==> src/rtl/spi_link_pkg.sv <==
// Shared definitions for the serial inter-node link.
// Used by the receive stage, its FIFO and benches.
package spi_link_pkg;

  localparam int WORD_W = 32;

  // Minimum sclk high/low phase in clk periods
  localparam int SCLK_MIN_PHASE = 3;

  typedef enum logic [1:0] {
    IDLE     = 2'd0,
    SHIFT    = 2'd1,
    WAIT_END = 2'd2
  } rx_state_e;

endpackage

==> src/rtl/sync_fifo.sv <==
// Small show-ahead FIFO with registered head output.
// A pushed word reaches the head one cycle after its write.
module sync_fifo #(
  parameter int WIDTH = 32,
  parameter int DEPTH = 4
) (
  input  logic                       clk,
  input  logic                       reset,
  input  logic                       push,
  input  logic [WIDTH-1:0]           wdata,
  input  logic                       pop,
  output logic [WIDTH-1:0]           rdata,
  output logic                       rvalid,
  output logic                       full,
  output logic                       empty,
  output logic [$clog2(DEPTH):0]     fill
);

  localparam int AW = $clog2(DEPTH);
  localparam logic [AW:0] FULL_CNT = (AW+1)'(DEPTH);

  logic [WIDTH-1:0] mem_q [DEPTH];
  logic [AW:0]      wr_q, wr_d;
  logic [AW:0]      rd_q, rd_d;
  logic [AW:0]      cnt;
  logic [WIDTH-1:0] rdata_q, rdata_d;
  logic             rvalid_q, rvalid_d;
  logic             pop_ok;
  logic             wr_ok;

  assign cnt    = wr_q - rd_q;
  assign full   = (cnt == FULL_CNT);
  assign empty  = (cnt == '0);
  assign fill   = cnt;
  assign rdata  = rdata_q;
  assign rvalid = rvalid_q;

  // A pop only counts while a head word is shown; a full FIFO
  // accepts a push when the same cycle frees a slot.
  assign pop_ok = pop & rvalid_q;
  assign wr_ok  = push & (~full | pop_ok);

  // Pointer and head-register next state
  always_comb begin
    wr_d     = wr_q + {{AW{1'b0}}, wr_ok};
    rd_d     = rd_q + {{AW{1'b0}}, pop_ok};
    rvalid_d = (cnt - {{AW{1'b0}}, pop_ok}) != '0;
    rdata_d  = rvalid_d ? mem_q[rd_d[AW-1:0]] : rdata_q;
  end

  // Storage array, no reset needed
  always_ff @(posedge clk) begin
    if (wr_ok) mem_q[wr_q[AW-1:0]] <= wdata;
  end

  // Pointers and registered head
  always_ff @(posedge clk or posedge reset) begin
    if (reset) begin
      wr_q     <= '0;
      rd_q     <= '0;
      rdata_q  <= '0;
      rvalid_q <= 1'b0;
    end else begin
      wr_q     <= wr_d;
      rd_q     <= rd_d;
      rdata_q  <= rdata_d;
      rvalid_q <= rvalid_d;
    end
  end

endmodule

==> src/rtl/slave_spi_rx.sv <==
// Serial link receiver: synchronise, deserialise MSB first,
// and queue completed words for the node receiver.
module slave_spi_rx
  import spi_link_pkg::*;
#(
  parameter int WIDTH = WORD_W,
  parameter int DEPTH = 4
) (
  input  logic                   clk,
  input  logic                   reset,
  input  logic                   ser_cs,
  input  logic                   ser_sclk,
  input  logic                   ser_mosi,
  output logic [WIDTH-1:0]       out_data,
  output logic                   out_cs,
  input  logic                   out_ready,
  output logic [$clog2(DEPTH):0] fill,
  output logic                   overflow,
  output logic                   frame_err,
  input  logic                   clear_err
);

  localparam int CW = $clog2(WIDTH + 1);
  localparam logic [CW-1:0] LAST = CW'(WIDTH - 1);

  logic [2:0]       sclk_q;
  logic [1:0]       cs_q;
  logic [1:0]       mosi_q;
  logic             rise, cs_s, mosi_s;

  rx_state_e        state_q, state_d;
  logic [WIDTH-1:0] shreg_q, shreg_d;
  logic [CW-1:0]    bitcnt_q, bitcnt_d;
  logic             push_q, push_d;
  logic             ferr_set;
  logic             overflow_q, overflow_d;
  logic             frame_err_q, frame_err_d;

  logic             full, empty, pop;

  // Two-flop synchronisers, plus sclk history for edge detect
  always_ff @(posedge clk or posedge reset) begin
    if (reset) begin
      sclk_q <= '0;
      cs_q   <= '0;
      mosi_q <= '0;
    end else begin
      sclk_q <= {sclk_q[1:0], ser_sclk};
      cs_q   <= {cs_q[0], ser_cs};
      mosi_q <= {mosi_q[0], ser_mosi};
    end
  end

  assign rise   = sclk_q[1] & ~sclk_q[2];
  assign cs_s   = cs_q[1];
  assign mosi_s = mosi_q[1];

  // FSM state register
  always_ff @(posedge clk or posedge reset) begin
    if (reset) state_q <= IDLE;
    else       state_q <= state_d;
  end

  // FSM next state
  always_comb begin
    state_d = state_q;
    unique case (state_q)
      IDLE: if (cs_s) state_d = SHIFT;
      SHIFT: begin
        if (!cs_s)
          state_d = IDLE;
        else if (rise && bitcnt_q == LAST)
          state_d = WAIT_END;
      end
      WAIT_END: if (!cs_s) state_d = IDLE;
      default: state_d = IDLE;
    endcase
  end

  // FSM outputs: shifting, bit count, push and framing error
  always_comb begin
    shreg_d  = shreg_q;
    bitcnt_d = bitcnt_q;
    push_d   = 1'b0;
    ferr_set = 1'b0;
    unique case (state_q)
      SHIFT: begin
        if (!cs_s) begin
          ferr_set = (bitcnt_q != '0);
          bitcnt_d = '0;
        end else if (rise) begin
          shreg_d  = {shreg_q[WIDTH-2:0], mosi_s};
          bitcnt_d = bitcnt_q + CW'(1);
          push_d   = (bitcnt_q == LAST);
        end
      end
      default: bitcnt_d = '0;
    endcase
  end

  // Sticky flags; a clear wins over a same-cycle set
  always_comb begin
    overflow_d  = overflow_q;
    frame_err_d = frame_err_q;
    if (clear_err) begin
      overflow_d  = 1'b0;
      frame_err_d = 1'b0;
    end else begin
      if (push_q && full && !pop) overflow_d = 1'b1;
      if (ferr_set) frame_err_d = 1'b1;
    end
  end

  // Datapath and flag registers
  always_ff @(posedge clk or posedge reset) begin
    if (reset) begin
      shreg_q     <= '0;
      bitcnt_q    <= '0;
      push_q      <= 1'b0;
      overflow_q  <= 1'b0;
      frame_err_q <= 1'b0;
    end else begin
      shreg_q     <= shreg_d;
      bitcnt_q    <= bitcnt_d;
      push_q      <= push_d;
      overflow_q  <= overflow_d;
      frame_err_q <= frame_err_d;
    end
  end

  assign pop       = out_cs & out_ready;
  assign overflow  = overflow_q;
  assign frame_err = frame_err_q;

  sync_fifo #(
    .WIDTH (WIDTH),
    .DEPTH (DEPTH)
  ) u_fifo (
    .clk    (clk),
    .reset  (reset),
    .push   (push_q),
    .wdata  (shreg_q),
    .pop    (pop),
    .rdata  (out_data),
    .rvalid (out_cs),
    .full   (full),
    .empty  (empty),
    .fill   (fill)
  );

  logic unused_empty;
  assign unused_empty = empty;

endmodule

==> config.mk <==
export PLATFORM = asap7
export DESIGN_NAME = slave_spi_rx
export DESIGN_NICKNAME = d
export VERILOG_FILES = /design/src/rtl/spi_link_pkg.sv /design/src/rtl/sync_fifo.sv /design/src/rtl/slave_spi_rx.sv
export SDC_FILE = /design/constraint.sdc
export NUM_CORES = 1
export LEC_CHECK = 0
export BUFFER_PORTS_ARGS = -buffer_cell BUFx3_ASAP7_75t_R
export CAP_MARGIN = 20
export CORE_MARGIN = 0.5
export CORE_UTILIZATION = 55
export CORNER = TC
export CTS_CLUSTER_DIAMETER = 8
export CTS_CLUSTER_SIZE = 40
export DETAILED_ROUTE_END_ITERATION = 10
export HOLD_SLACK_MARGIN = 12.0
export PLACE_DENSITY = 0.78
export SLEW_MARGIN = 25
export SYNTH_ARGS = -nofsm -noshare
export SYNTH_HDL_FRONTEND = slang
export SYNTH_SLANG_ARGS = --single-unit
==> constraint.sdc <==
# times in ps, capacitances in fF
create_clock -name clk -period 486 [get_ports clk]
set_input_delay 0 -clock clk [delete_from_list [all_inputs] [get_ports clk]]
set_output_delay 0 -clock clk [all_outputs]
set_load 5 [all_outputs]
### After elaboration in Yosys (flattened, before gate mapping)

Memory sizes are Yosys's and may differ from the RTL's. A register that Yosys moved wholly into a read port is not among the register bits.
Cells that the tools add are included.

* bits in registers: 57
* RAM bits: 128
* input bits: 7
* output and inout port bits: 38
* word-level logic and storage cells: 63
* memories kept: 1

* add/sub/neg operators: 5
* equality and inequality tests: 8
* mux-type cells: 19
* bitwise gates (word level): 7
* reductions and logical operators: 11

Memories
* u_fifo.mem_q: words 4, width 32, read ports 1, clocked after memory_dff 1, wr ports 1, RTL line sync_fifo.sv:22 `logic [WIDTH-1:0] mem_q [DEPTH];`

Operators with widths (number)
* two-way mux 6 bit: 3
* two-way mux 1 bit: 11
* two-way mux 2 bit: 4
* adder 3 x 1 -> 3 bit: 2
* adder 6 x 1 -> 6 bit, second input constant: 1
* equality test 6 x 5 -> 1 bit, second input constant: 1
* != test 3 bit, second input constant: 2
* case mux 2 bit (3 select lines): 1
* AND reduction 3 bit: 2
* nonzero test 6 bit: 1
* bitwise AND 1 bit: 4
* != test 2 bit, second input constant: 2
* nonzero test 2 bit: 2
* equality test 3 bit, second input constant: 1
* logical AND 1 bit: 3
* nonzero test 3 bit: 1
* subtractor 3 x 1 -> 3 bit: 1
* subtractor 3 bit: 1
* equality test 2 x 1 -> 1 bit, second input constant: 1
* equality test 2 bit, second input constant: 1
* zero test 2 bit: 1
* NOT 1 bit: 2
* zero test 1 bit: 1
* bitwise OR 1 bit: 1

### Logic depth before layout (Yosys ltp)

Gate-level depths: netlist (run 1).

* depth after elaboration: 7
* depth in mapped cells: 11
* gate-level depth less buffers: 7

### Modules after synthesis

A second synthesis (run 1) with hierarchy kept.

* cell total of the unflattened synthesis: 1117
* area, all modules: 159.695 um^2

Modules (own cells, without submodules)
* sync_fifo: instances 1, cells each 915, area an instance 128.596 um^2, sequential area each 52.109 um^2
* slave_spi_rx: instances 1, cells each 202, area an instance 31.099 um^2, sequential area each 18.954 um^2

### Worst setup path after synthesis (run 1)

No wires, ideal clock.

* kind: reg2reg
* start: reg u_fifo.rd_q[1]
* end: reg u_fifo.rdata_q[10] (netlist: u_fifo.rdata[10]), read port of u_fifo.mem_q
* library setup time: 19.0 ps
* data arrival time: 501.3 ps
* required time: 467.0 ps
* path slack: -34.3 ps
* cell stages (with the launch flop): 11
* buffers on the path: 5
* period minus slack after synthesis: 520.3 ps
* cell sequence: DFFASRHQNx1 > BUFx3 > INVx2 > BUFx2 > BUFx2 > FAx1 > OR4x1 > BUFx2 > AOI21x1 > BUFx6f > OA31x2

* cells in the longest elaborated chain, start to end: 3
* elaborated cells between the ends (all ways): 4
* those cells by class: add/sub (3); reduce/logical (1)

RTL lines
* start: declaration: RTL line sync_fifo.sv:24 `logic [AW:0] rd_q, rd_d;`
* start signal: assignment: RTL line sync_fifo.sv:65 `rd_q <= rd_d;`
* subtractor 3 bit: RTL line sync_fifo.sv:31 `assign cnt = wr_q - rd_q;`
* net fill[1]: RTL line slave_spi_rx.sv:17 `output logic [$clog2(DEPTH):0] fill,`
* subtractor 3 x 1 -> 3 bit: RTL line sync_fifo.sv:47 `rvalid_d = (cnt - {{AW{1'b0}}, pop_ok}) != '0;`
* nonzero test 3 bit: RTL line sync_fifo.sv:47
* end: declaration: RTL line sync_fifo.sv:26 `logic [WIDTH-1:0] rdata_q, rdata_d;`

The timed path passes the listed nets, and every way through them passes these cells.
A chain may end at the register's enable or synchronous reset.

### Worst setup path in the final report (run 1)

* start: reg u_fifo.rd_q[0]
* end: out fill[2]

* cells in the longest elaborated chain, start to end: 1

RTL lines (RTL line)
* subtractor 3 bit: sync_fifo.sv:31
* end: declaration: slave_spi_rx.sv:17

No other way between the ends.

==> impl_metrics.json, run 1 <==
{
  "final_layout_size_suffix_gt1_share_pct": 33.6,
  "clkTransAtPathRegs_ps": 31,
  "p_per_area_nw_per_um2": 10500,
  "port_buffers": 44,
  "vias": 10900,
  "dominantRegCellSynth": "DFFHQNx1",
  "layout-area-overhead-vs-synth_pct": 8.92,
  "hold_path_class": "in2async",
  "power.share.sequential_pct": 31.7,
  "worst-endpoint-arrival_ps": 419,
  "clock_path_buffers": 3,
  "post_layout_nonfiller_instances": 1395,
  "grt_start_max_net_pins": 130,
  "drt_iter0_markers": 186,
  "place.gp.congestion": 0.544,
  "synth_async_sr_flop_share_pct": 41.0,
  "final_layout_fill_cell_count": 1452,
  "critPathBufInv": 3,
  "cts-htree-levels": 1,
  "cp_common_cell": "BUFx3",
  "clock_latency_reported_for_the_late_side_of_the_worst_skew_pair_ps": 94,
  "tritoncts": "built",
  "rows": 65,
  "power_report.internal_total_mw": 1.11,
  "critPathKind": "reg2out",
  "max_stage_delay_ps": 79,
  "post-cts-setup-buffer-count": 0,
  "tritoncts.num_buffers": 15,
  "setup_viol_count_final": 0,
  "timing.final.crit_share_pct": 86.2,
  "first_global_vias": 10200,
  "dp_hpwl_um": 2020,
  "regToRegSetupSlack_ps": 70,
  "synth.distinct_cells": 34,
  "drt_wl_total_um": 3270,
  "gr-total-overflow": 0,
  "chipWidth_um": 18.7,
  "clockPowerShare_pct": 17.7,
  "grt_pass1_wl_um": 5150,
  "synthesis.area_um2": 172,
  "worstMarginPinSlew_ps": 261,
  "die_outline_area_um2": 349,
  "timing.critical_path.max_delay_family": "buffers and inverters",
  "endpoint_kind": "primary output",
  "max-vdd-ir-drop_v": 0.00723,
  "worst_path_max_delay_cell": "DFFASRHQNx1",
  "drc_errors": 0,
  "initial_utilization_pct": 55.7,
  "layout_min_cycle_time_ps": 419,
  "p_switching_mw": 0.860,
  "switching_share_pct": 43.6,
  "finalWorstSetupSlack_ps": 67.1,
  "setup_tns_ps": 0,
  "critical_path.startpoint_type": "flop",
  "critical_path.cell_chain": "INVx1 -> AND2x2 -> FAx1 -> XOR2x2 -> XNOR2x2 -> BUFx3 -> BUFx3",
  "antenna_cells": 0,
  "drtAntennaViolNets": 0,
  "p_total_mw": 1.97,
  "cts-root-buf": "BUFx4",
  "cts_hold_buffers_added": 37,
  "drt-pass1-iter-count": 3,
  "peak_fanout_along_the_critical_path": 20,
  "timing_hold_violations_final": 0,
  "design.final.nets": 1265,
  "cap_viol_max_count": 0,
  "worst_clock_skew_ps": 8.29,
  "place_worst_setup_slack_ps": 81.2,
  "relative_slew_slack_pct": 18.4,
  "routed_wire_length_per_instance_um": 2.35,
  "sequential_fraction_of_the_synthesis_area_pct": 41.3,
  "rsz0062_at_grt": "false",
  "postSynthAreaPerCell_um2": 0.151,
  "coreArea_um2": 309,
  "synthesis.instances": 1144,
  "reg2regPathDepth": 7,
  "place.detailed.instances": 1331,
  "yosys_warnings": 1,
  "maxClockFrequency_ghz": 2.39,
  "pin_count": 45,
  "cp_data_required_time_ps": 486,
  "finalMaxSlewViolations": 0,
  "run_status": "completed",
  "cts.sink_count": 217,
  "post-route-util_pct": 60.7,
  "vias_per_cell": 7.80,
  "crit_cells": 7,
  "p_comb_share_pct": 50.6,
  "yosys_register_bits": 217,
  "leakage_nw": 149,
  "globalRouteTotalUtil_pct": 11.5,
  "die-height_um": 18.7
}
[final cells by class]
cell class	count	area [um^2]	share of cell area (%)
clock buffers	15	2.41	1.28
flip-flops and latches	217	71.1	37.9
tie cells	89	3.89	2.08
well taps	130	3.79	2.02
inverters	117	5.19	2.77
clock inverters	10	3.50	1.87
multi-input cells	702	87.0	46.4
repair buffers	115	10.7	5.72
[kinds of logic (layout without fill, tap and decap cells)]
kind of cell,count (synthesis),in the layout,synth area share [%]
compound gates,370,370,32.7
simple gates,319,319,16.6
buf+inv,224,257,8.21
flops,217,217,41.3
xor+xnor,12,12,1.13
fa+ha+maj,1,1,0.119
other cells,1,89,0.0254
[worst register-to-register path, stage by stage, from the launching register on]
cell and delay (ps):
DFFASRHQNx1 79, INVx1 24, AND2x2 26, FAx1 72, AO211x2 64, AOI21x1 28
BUFx3 49, OA31x2 55
[layer usage]
metal	GRT usage (%)	routed length [um]	vias up
M1	-	-	4070
M2	26.7	1180	6227
M3	25.7	1760	527
M4	1.47	265	54
M5	1.64	62	0
M6	0	0	0
M7	0	0	-
[power groups by stage]
stage	clock network, mW	registers, mW	logic, mW
6_report	0.348	0.626	0.997
5_1_grt	0.366	0.629	1.03
4_1_cts	0.351	0.626	0.984
3_5_place_dp	0	0.646	0.976
3_3_place_gp	0	0.645	0.965
2_1_floorplan	0	0.638	0.860
[sequential cells by signal (all words and copies together), names as in the netlist]
| signal | cells |
|---|---|
| state_q | 2 |
| sclk_q | 3 |
| u_fifo.rd_q | 3 |
| u_fifo.mem_q | 128 |
| push_q | 1 |
| u_fifo.rdata | 32 |
| shreg_q | 32 |
| mosi_q | 2 |
| frame_err | 1 |
| u_fifo.wr_q | 3 |
| u_fifo.rvalid | 1 |
| overflow | 1 |
| cs_q | 2 |
| bitcnt_q | 6 |
[Yosys cell counts (all sizes together), types with 6 or more instances]
master	instances	area [um^2]
NAND2	193	16.9
DFFHQN	128	37.3
INV	117	5.15
BUF	107	9.00
OA21	98	10.0
DFFASRHQN	89	33.7
AND2	71	6.21
AO211	65	15.2
AOI22	64	9.33
AOI21	35	4.08
AND4	33	3.37
AO32	33	3.85
AOI211	33	5.77
OA31	32	7.00
AND3	8	0.700
XNOR2	7	1.15
OR3	6	0.525
[worst paths after layout]
kind | startpoint | to
worst max register to register | u_fifo.rd_q[0] | u_fifo.rdata[3]
worst min-delay path | reset | shreg_q[3]
worst min register to register | cs_q[0] | cs_q[1]
worst max-delay path | u_fifo.rd_q[0] | fill[2]
max in group asynchronous | reset | shreg_q[24]
min in group clk | ser_sclk | sclk_q[0]
[placed cells by master, fill, tap and decap left out, types with 8 or more instances in the layout]
cell type,synthesis,final
INVx1,115,114
AOI22x1,64,64
BUFx8,0,13
OA21x2,98,98
AND3x1,8,8
OA31x2,32,32
TIEHIx1,1,89
AO32x1,33,33
AOI21x1,35,35
AND2x2,71,71
BUFx3,20,69
AO211x2,65,65
DFFHQNx1,128,128
DFFASRHQNx1,89,89
AND4x1,33,33
NAND2x1,193,193
AOI211x1,33,33
BUFx2,73,36
[through the flow]
step | hold WS, ps | cell area, um^2
2_1_floorplan | -10.4 | 176
3_3_place_gp | 4.03 | 178
3_5_place_dp | 4.08 | 178
4_1_cts | 15.6 | 187
5_1_grt | 15.7 | 188
6_report | 20.9 | 188
Power figures use the tool's default switching activity.
==> inputs of run 2 (changes only) <==
- ABC_AREA: default -> 1
==> run 2 against run 1 <==
Combinational power fell by 22%. Maximum frequency rose by 1.3%. Clock skew rose by 0.43 ps. Wire length fell by 14%. Die area fell by 3.8%. Non-clock buffer count fell by 9. First-iteration DRC count fell by 4.3%. Clock-buffer cell count rose by 2.
==> impl_metrics.json, run 2 <==
{
  "max-vdd-ir-drop_v": 0.00412,
  "worst_clock_skew_ps": 8.72,
  "dominantRegCellSynth": "DFFHQNx1",
  "worst-endpoint-arrival_ps": 496,
  "synth_top_cell_by_area": "DFFHQNx1",
  "final-seq-area_um2": 71.1,
  "clkTransAtPathRegs_ps": 27,
  "chipWidth_um": 18.3,
  "drtAntennaViolNets": 0,
  "hold_path_class": "in2async",
  "synthesis.area_um2": 165,
  "setup_tns_ps": 0,
  "initial_utilization_pct": 55.3,
  "cts-htree-levels": 1,
  "yosys_register_bits": 217,
  "synthTopCellsByArea": "DFFHQNx1 (23%), DFFASRHQNx1 (20%), NAND2x1 (11%)",
  "post_layout_nonfiller_instances": 1492,
  "postSynthAreaPerCell_um2": 0.135,
  "power_report.internal_total_mw": 0.953,
  "p_comb_share_pct": 46.0,
  "synth.distinct_cells": 28,
  "reg2regPathDepth": 6,
  "grt_pass1_wl_um": 4610,
  "layout_min_cycle_time_ps": 413,
  "leakage_nw": 142,
  "rows": 64,
  "clockPowerShare_pct": 20.3,
  "endpoint_kind": "flop",
  "drc_errors": 0,
  "die-height_um": 18.3,
  "synth_async_sr_flop_share_pct": 41.0,
  "peak_fanout_along_the_critical_path": 98,
  "tritoncts": "built",
  "sequential_fraction_of_the_synthesis_area_pct": 43.0,
  "regToRegSetupSlack_ps": 73,
  "drt-pass1-iter-count": 3,
  "power.share.sequential_pct": 33.7,
  "fin_area_um2": 182,
  "drt_wl_total_um": 2810,
  "relative_slew_slack_pct": 39.1,
  "clock_latency_reported_for_the_late_side_of_the_worst_skew_pair_ps": 93,
  "cts.sink_count": 217,
  "largest_register_ff_count": 128,
  "critical_path.reg2reg.startpoint": "u_fifo.wr_q[1]",
  "yosys_warnings": 1,
  "tritoncts.num_buffers": 15,
  "finalMaxSlewViolations": 0,
  "gr-total-overflow": 0,
  "cp_data_required_time_ps": 569,
  "layout_common_cells": "NAND2x1 (201), INVx1 (188), OAI21x1 (130)",
  "vias": 10200,
  "critPathKind": "reg2reg",
  "drt_iter0_markers": 178,
  "final_layout_fill_cell_count": 1554,
  "cap_viol_max_count": 0,
  "antenna_cells": 0,
  "pin_count": 45,
  "post_synth_most_frequent_cells": "NAND2x1 (201), INVx1 (191), OAI21x1 (130)",
  "placed_area_um2": 173,
  "run_status": "completed",
  "worstMarginPinSlew_ps": 195,
  "design.final.nets": 1364,
  "die_outline_area_um2": 336,
  "first_global_vias": 9752,
  "globalRouteTotalUtil_pct": 10.3,
  "regToRegEndpoint": "u_fifo.mem_q[3][17]",
  "synth_most_common_cell": "NAND2x1",
  "dp_hpwl_um": 1650,
  "vias_per_cell": 6.83,
  "timing_hold_violations_final": 0,
  "coreArea_um2": 299,
  "final_layout_size_suffix_gt1_share_pct": 13.3,
  "layout-area-overhead-vs-synth_pct": 9.95,
  "port_buffers": 44,
  "clock_path_buffers": 3,
  "cts-root-buf": "BUFx4",
  "rsz0062_at_grt": "false",
  "setup_viol_count_final": 0,
  "multi_input_comb_area_um2": 79.3,
  "place.gp.congestion": 0.525,
  "mostFrequentLayoutCell": "NAND2x1",
  "switching_share_pct": 43.9,
  "place.detailed.instances": 1429,
  "finalHoldWorstSlack_ps": 20.8,
  "critical_path.startpoint_type": "flop",
  "timing.final.crit_share_pct": 85.1,
  "p_per_area_nw_per_um2": 9340,
  "routed_wire_length_per_instance_um": 1.88,
  "grt_start_max_net_pins": 99,
  "synthesis.instances": 1228,
  "post-synth-top-area-fraction_pct": 22.6,
  "maxClockFrequency_ghz": 2.42,
  "p_switching_mw": 0.745
}
==> run 2: per-layer routing <==
layer,up-vias,GRT usage [%],wire (um)
M1,4022,-,-
M2,5696,24.1,1050
M3,424,23.1,1500
M4,48,1.34,219
M5,0,1.45,43
M6,0,0,0
M7,-,0,0
==> run 2: layout make-up <==
type / instances / share of cell area (%)
Clock buffer: 17 / 1.68
Sequential cell: 217 / 39.1
Tap cell: 128 / 2.05
Timing Repair Buffer: 106 / 5.27
Multi-Input combinational cell: 735 / 43.6
Tie cell: 89 / 2.14
Inverter: 192 / 4.69
Clock inverter: 8 / 1.41
==> run 2: cells by family after synthesis <==
kind of cell	after synthesis	share of synthesized area (%)
XOR/XNOR	11	1.08
flip-flops	217	43.0
AND/OR/NAND/NOR	388	24.9
adder cells (fa/ha/maj)	1	0.124
buffers and inverters	275	8.98
AO/OA/AOI/OAI	335	21.9
other	1	0.0265
==> run 2: critical path, cell delays in order, from the launching register on <==
cell and delay [ps]:
DFFASRHQNx1 79, BUFx10 68, NOR2x1 27, BUFx3 53, NAND2x1 81, BUFx6f 52, OAI21x1 15
==> run 2: metrics by stage <==
step	utilization (%)	worst slack (ps)	power, mW
floorplan	-	45.3	1.23
global placement	58.0	91.2	1.37
detailed placement	58.0	84.7	1.37
CTS	60.9	78.0	1.71
global route	60.9	61.6	1.76
finish	60.9	72.6	1.70
==> run 2: how the worst max path moves through the flow <==
| stage | startpoint | endpoint | cells after the start |
|---|---|---|---|
| after global placement | u_fifo.wr_q[1] | u_fifo.mem_q[3][19] | 6 |
| after global routing | u_fifo.wr_q[1] | u_fifo.mem_q[3][18] | 6 |
| final | u_fifo.wr_q[1] | u_fifo.mem_q[3][17] | 6 |
| after CTS | u_fifo.wr_q[1] | u_fifo.mem_q[3][18] | 6 |
| after floorplan | u_fifo.wr_q[0] | u_fifo.rdata[10] | 11 |
| after detailed placement | u_fifo.wr_q[1] | u_fifo.mem_q[3][18] | 6 |
==> run 2: what timing repair did <==
item	in CTS	in global routing
hold buffers	38	0
setup buffers	0	0
endpoints found under the hold margin	75	0
==> run 2: power groups by stage <==
stage                     logic [mW]  clock network, mW  registers [mW]
after floorplan                0.642                  0           0.586
after global placement         0.774                  0           0.591
after detailed placement       0.779                  0           0.592
after CTS                      0.786              0.348           0.573
after global routing           0.817              0.363           0.576
final                          0.780              0.345           0.573
==> inputs of run 3 (changes only) <==
==> constraint.sdc (replaced) <==
# times in ps, capacitances in fF
create_clock -name clk -period 486 [get_ports clk]
set_input_delay 24.3 -clock clk [delete_from_list [all_inputs] [get_ports clk]]
set_output_delay 24.3 -clock clk [all_outputs]
set_load 5 [all_outputs]
==> run 3 against run 2 <==
Die area unchanged. Hold slack worse by 0.38 ps. Setup slack got worse by 4.0 ps. Clock power fell by 13%. Highest routed layer unchanged.
==> impl_metrics.json, run 3 (same netlist as run 2, synthesis figures left out) <==
{
  "run_status": "completed",
  "routedLengthm2_um": 1100,
  "post-cts-setup-buffer-count": 0,
  "layout-area-overhead-vs-synth_pct": 9.06,
  "drt_iter0_markers": 203,
  "relative_slew_slack_pct": 2.65,
  "finalMaxSlewViolations": 0,
  "first_global_vias": 9606,
  "setup_viol_count_final": 0,
  "chipWidth_um": 18.3,
  "rsz0062_at_grt": "false",
  "die_outline_area_um2": 336,
  "mostFrequentLayoutCell": "NAND2x1",
  "globalRouteTotalUtil_pct": 10.4,
  "port_buffers": 44,
  "clkTransAtPathRegs_ps": 23,
  "leakage_nw": 141,
  "maxClockFrequency_ghz": 2.40,
  "grt_start_max_net_pins": 99,
  "drc_errors": 0,
  "gr-total-overflow": 0,
  "cts-htree-levels": 1,
  "cts-root-buf": "BUFx4",
  "worst_clock_skew_ps": 7.24,
  "place.gp.congestion": 0.529,
  "layout_common_cells": "NAND2x1 (201), INVx1 (188), OAI21x1 (130)",
  "critPathKind": "reg2reg",
  "layout_min_cycle_time_ps": 417,
  "p_comb_share_pct": 47.2,
  "p_total_mw": 1.66,
  "vias": 10300,
  "worst-endpoint-arrival_ps": 494,
  "post-route-util_pct": 60.4,
  "endpoint_kind": "flop",
  "max-vdd-ir-drop_v": 0.00454,
  "route.m3.wl_um": 1490,
  "power_report.internal_total_mw": 0.925,
  "critical_path.startpoint_type": "flop",
  "timing.final.crit_share_pct": 85.9,
  "timing_hold_violations_final": 0,
  "hold_path_class": "in2reg",
  "tritoncts": "built",
  "largest_register_ff_count": 128,
  "clockPowerShare_pct": 18.2,
  "wl_m4_um": 186,
  "antenna_cells": 0,
  "place.detailed.instances": 1429,
  "cts.sink_count": 217,
  "clock_path_buffers": 3,
  "vias_per_cell": 6.92,
  "placed_area_um2": 173,
  "coreArea_um2": 299,
  "p_switching_mw": 0.730,
  "peak_fanout_along_the_critical_path": 64,
  "worstMarginPinSlew_ps": 312,
  "routed_wire_length_per_instance_um": 1.90,
  "finalHoldWorstSlack_ps": 20.4,
  "grt_pass1_wl_um": 4650,
  "initial_utilization_pct": 55.3,
  "place_worst_setup_slack_ps": 82.2,
  "final_layout_size_suffix_gt1_share_pct": 13.0,
  "rows": 64,
  "die-height_um": 18.3,
  "pin_count": 45,
  "post_layout_nonfiller_instances": 1487,
  "dp_hpwl_um": 1660,
  "design.final.nets": 1359,
  "drtAntennaViolNets": 0,
  "finalWorstSetupSlack_ps": 68.5,
  "regToRegSetupSlack_ps": 69,
  "drt-pass1-iter-count": 4,
  "tritoncts.num_buffers": 15,
  "power.share.sequential_pct": 34.6,
  "drt_wl_total_um": 2830,
  "cap_viol_max_count": 0,
  "fin_area_um2": 180,
  "switching_share_pct": 44.1,
  "cp_data_required_time_ps": 562,
  "p_per_area_nw_per_um2": 9180,
  "setup_tns_ps": 0,
  "clock_latency_reported_for_the_late_side_of_the_worst_skew_pair_ps": 91
}
## run 3: cell types whose count changed in the layout (fill, tap and decap cells not counted), sizes merged
cell,delta
BUF,-4
INV,+3
CKINVDC,-4
## run 3: worst paths after layout
path	startpoint	endpoint	cells past startpoint
max	u_fifo.wr_q[0]	u_fifo.mem_q[2][10]	11
min	out_ready	u_fifo.rd_q[1]	6
max reg2reg	u_fifo.wr_q[0]	u_fifo.mem_q[2][10]	11
min reg2reg	mosi_q[0]	mosi_q[1]	1
max in group asynchronous	reset	u_fifo.rdata[16]	8
min in group asynchronous	reset	mosi_q[1]	7
## run 3: final cells by class
cell class,instances,area (um^2)
Tap cell,128,3.73
Tie cell,89,3.89
Inverter,192,8.51
Multi-Input combinational cell,735,79.3
Clock inverter,7,1.44
Fill cell,1596,118
Sequential cell,217,71.1
Clock buffer,18,2.67
Timing Repair Buffer,101,9.61
## run 3: power by group through the flow
stage	Clock (mW)	Sequential, mW	Combinational, mW
3_5_place_dp	0	0.593	0.781
3_3_place_gp	0	0.591	0.774
4_1_cts	0.304	0.574	0.786
6_report	0.301	0.573	0.782
2_1_floorplan	0	0.586	0.642
5_1_grt	0.318	0.577	0.822
## run 3: repair_timing
action                    CTS  global route
hold endpoints to repair   74            21
resized for setup           0             0
hold buffers               26             5
## run 3: worst max-delay path, stage by stage (launching register included)
cell and delay, ps:
DFFASRHQNx1 63, INVx1 25, NOR2x1 19, FAx1 28, XOR2x2 35, XNOR2x2 34
AOI21x1 19, BUFx3 34, NAND2x2 15, BUFx6f 59, OAI21x1 25, NAND2x1 20
## run 3: per-layer routing
metal	global-route usage, %	up-vias	share of wire, %
M1	-	4012	-
M2	24.8	5804	39
M3	22.9	423	53
M4	1.31	54	6.6
M5	1.46	0	1.7
M6	0	0	0
M7	0	-	0
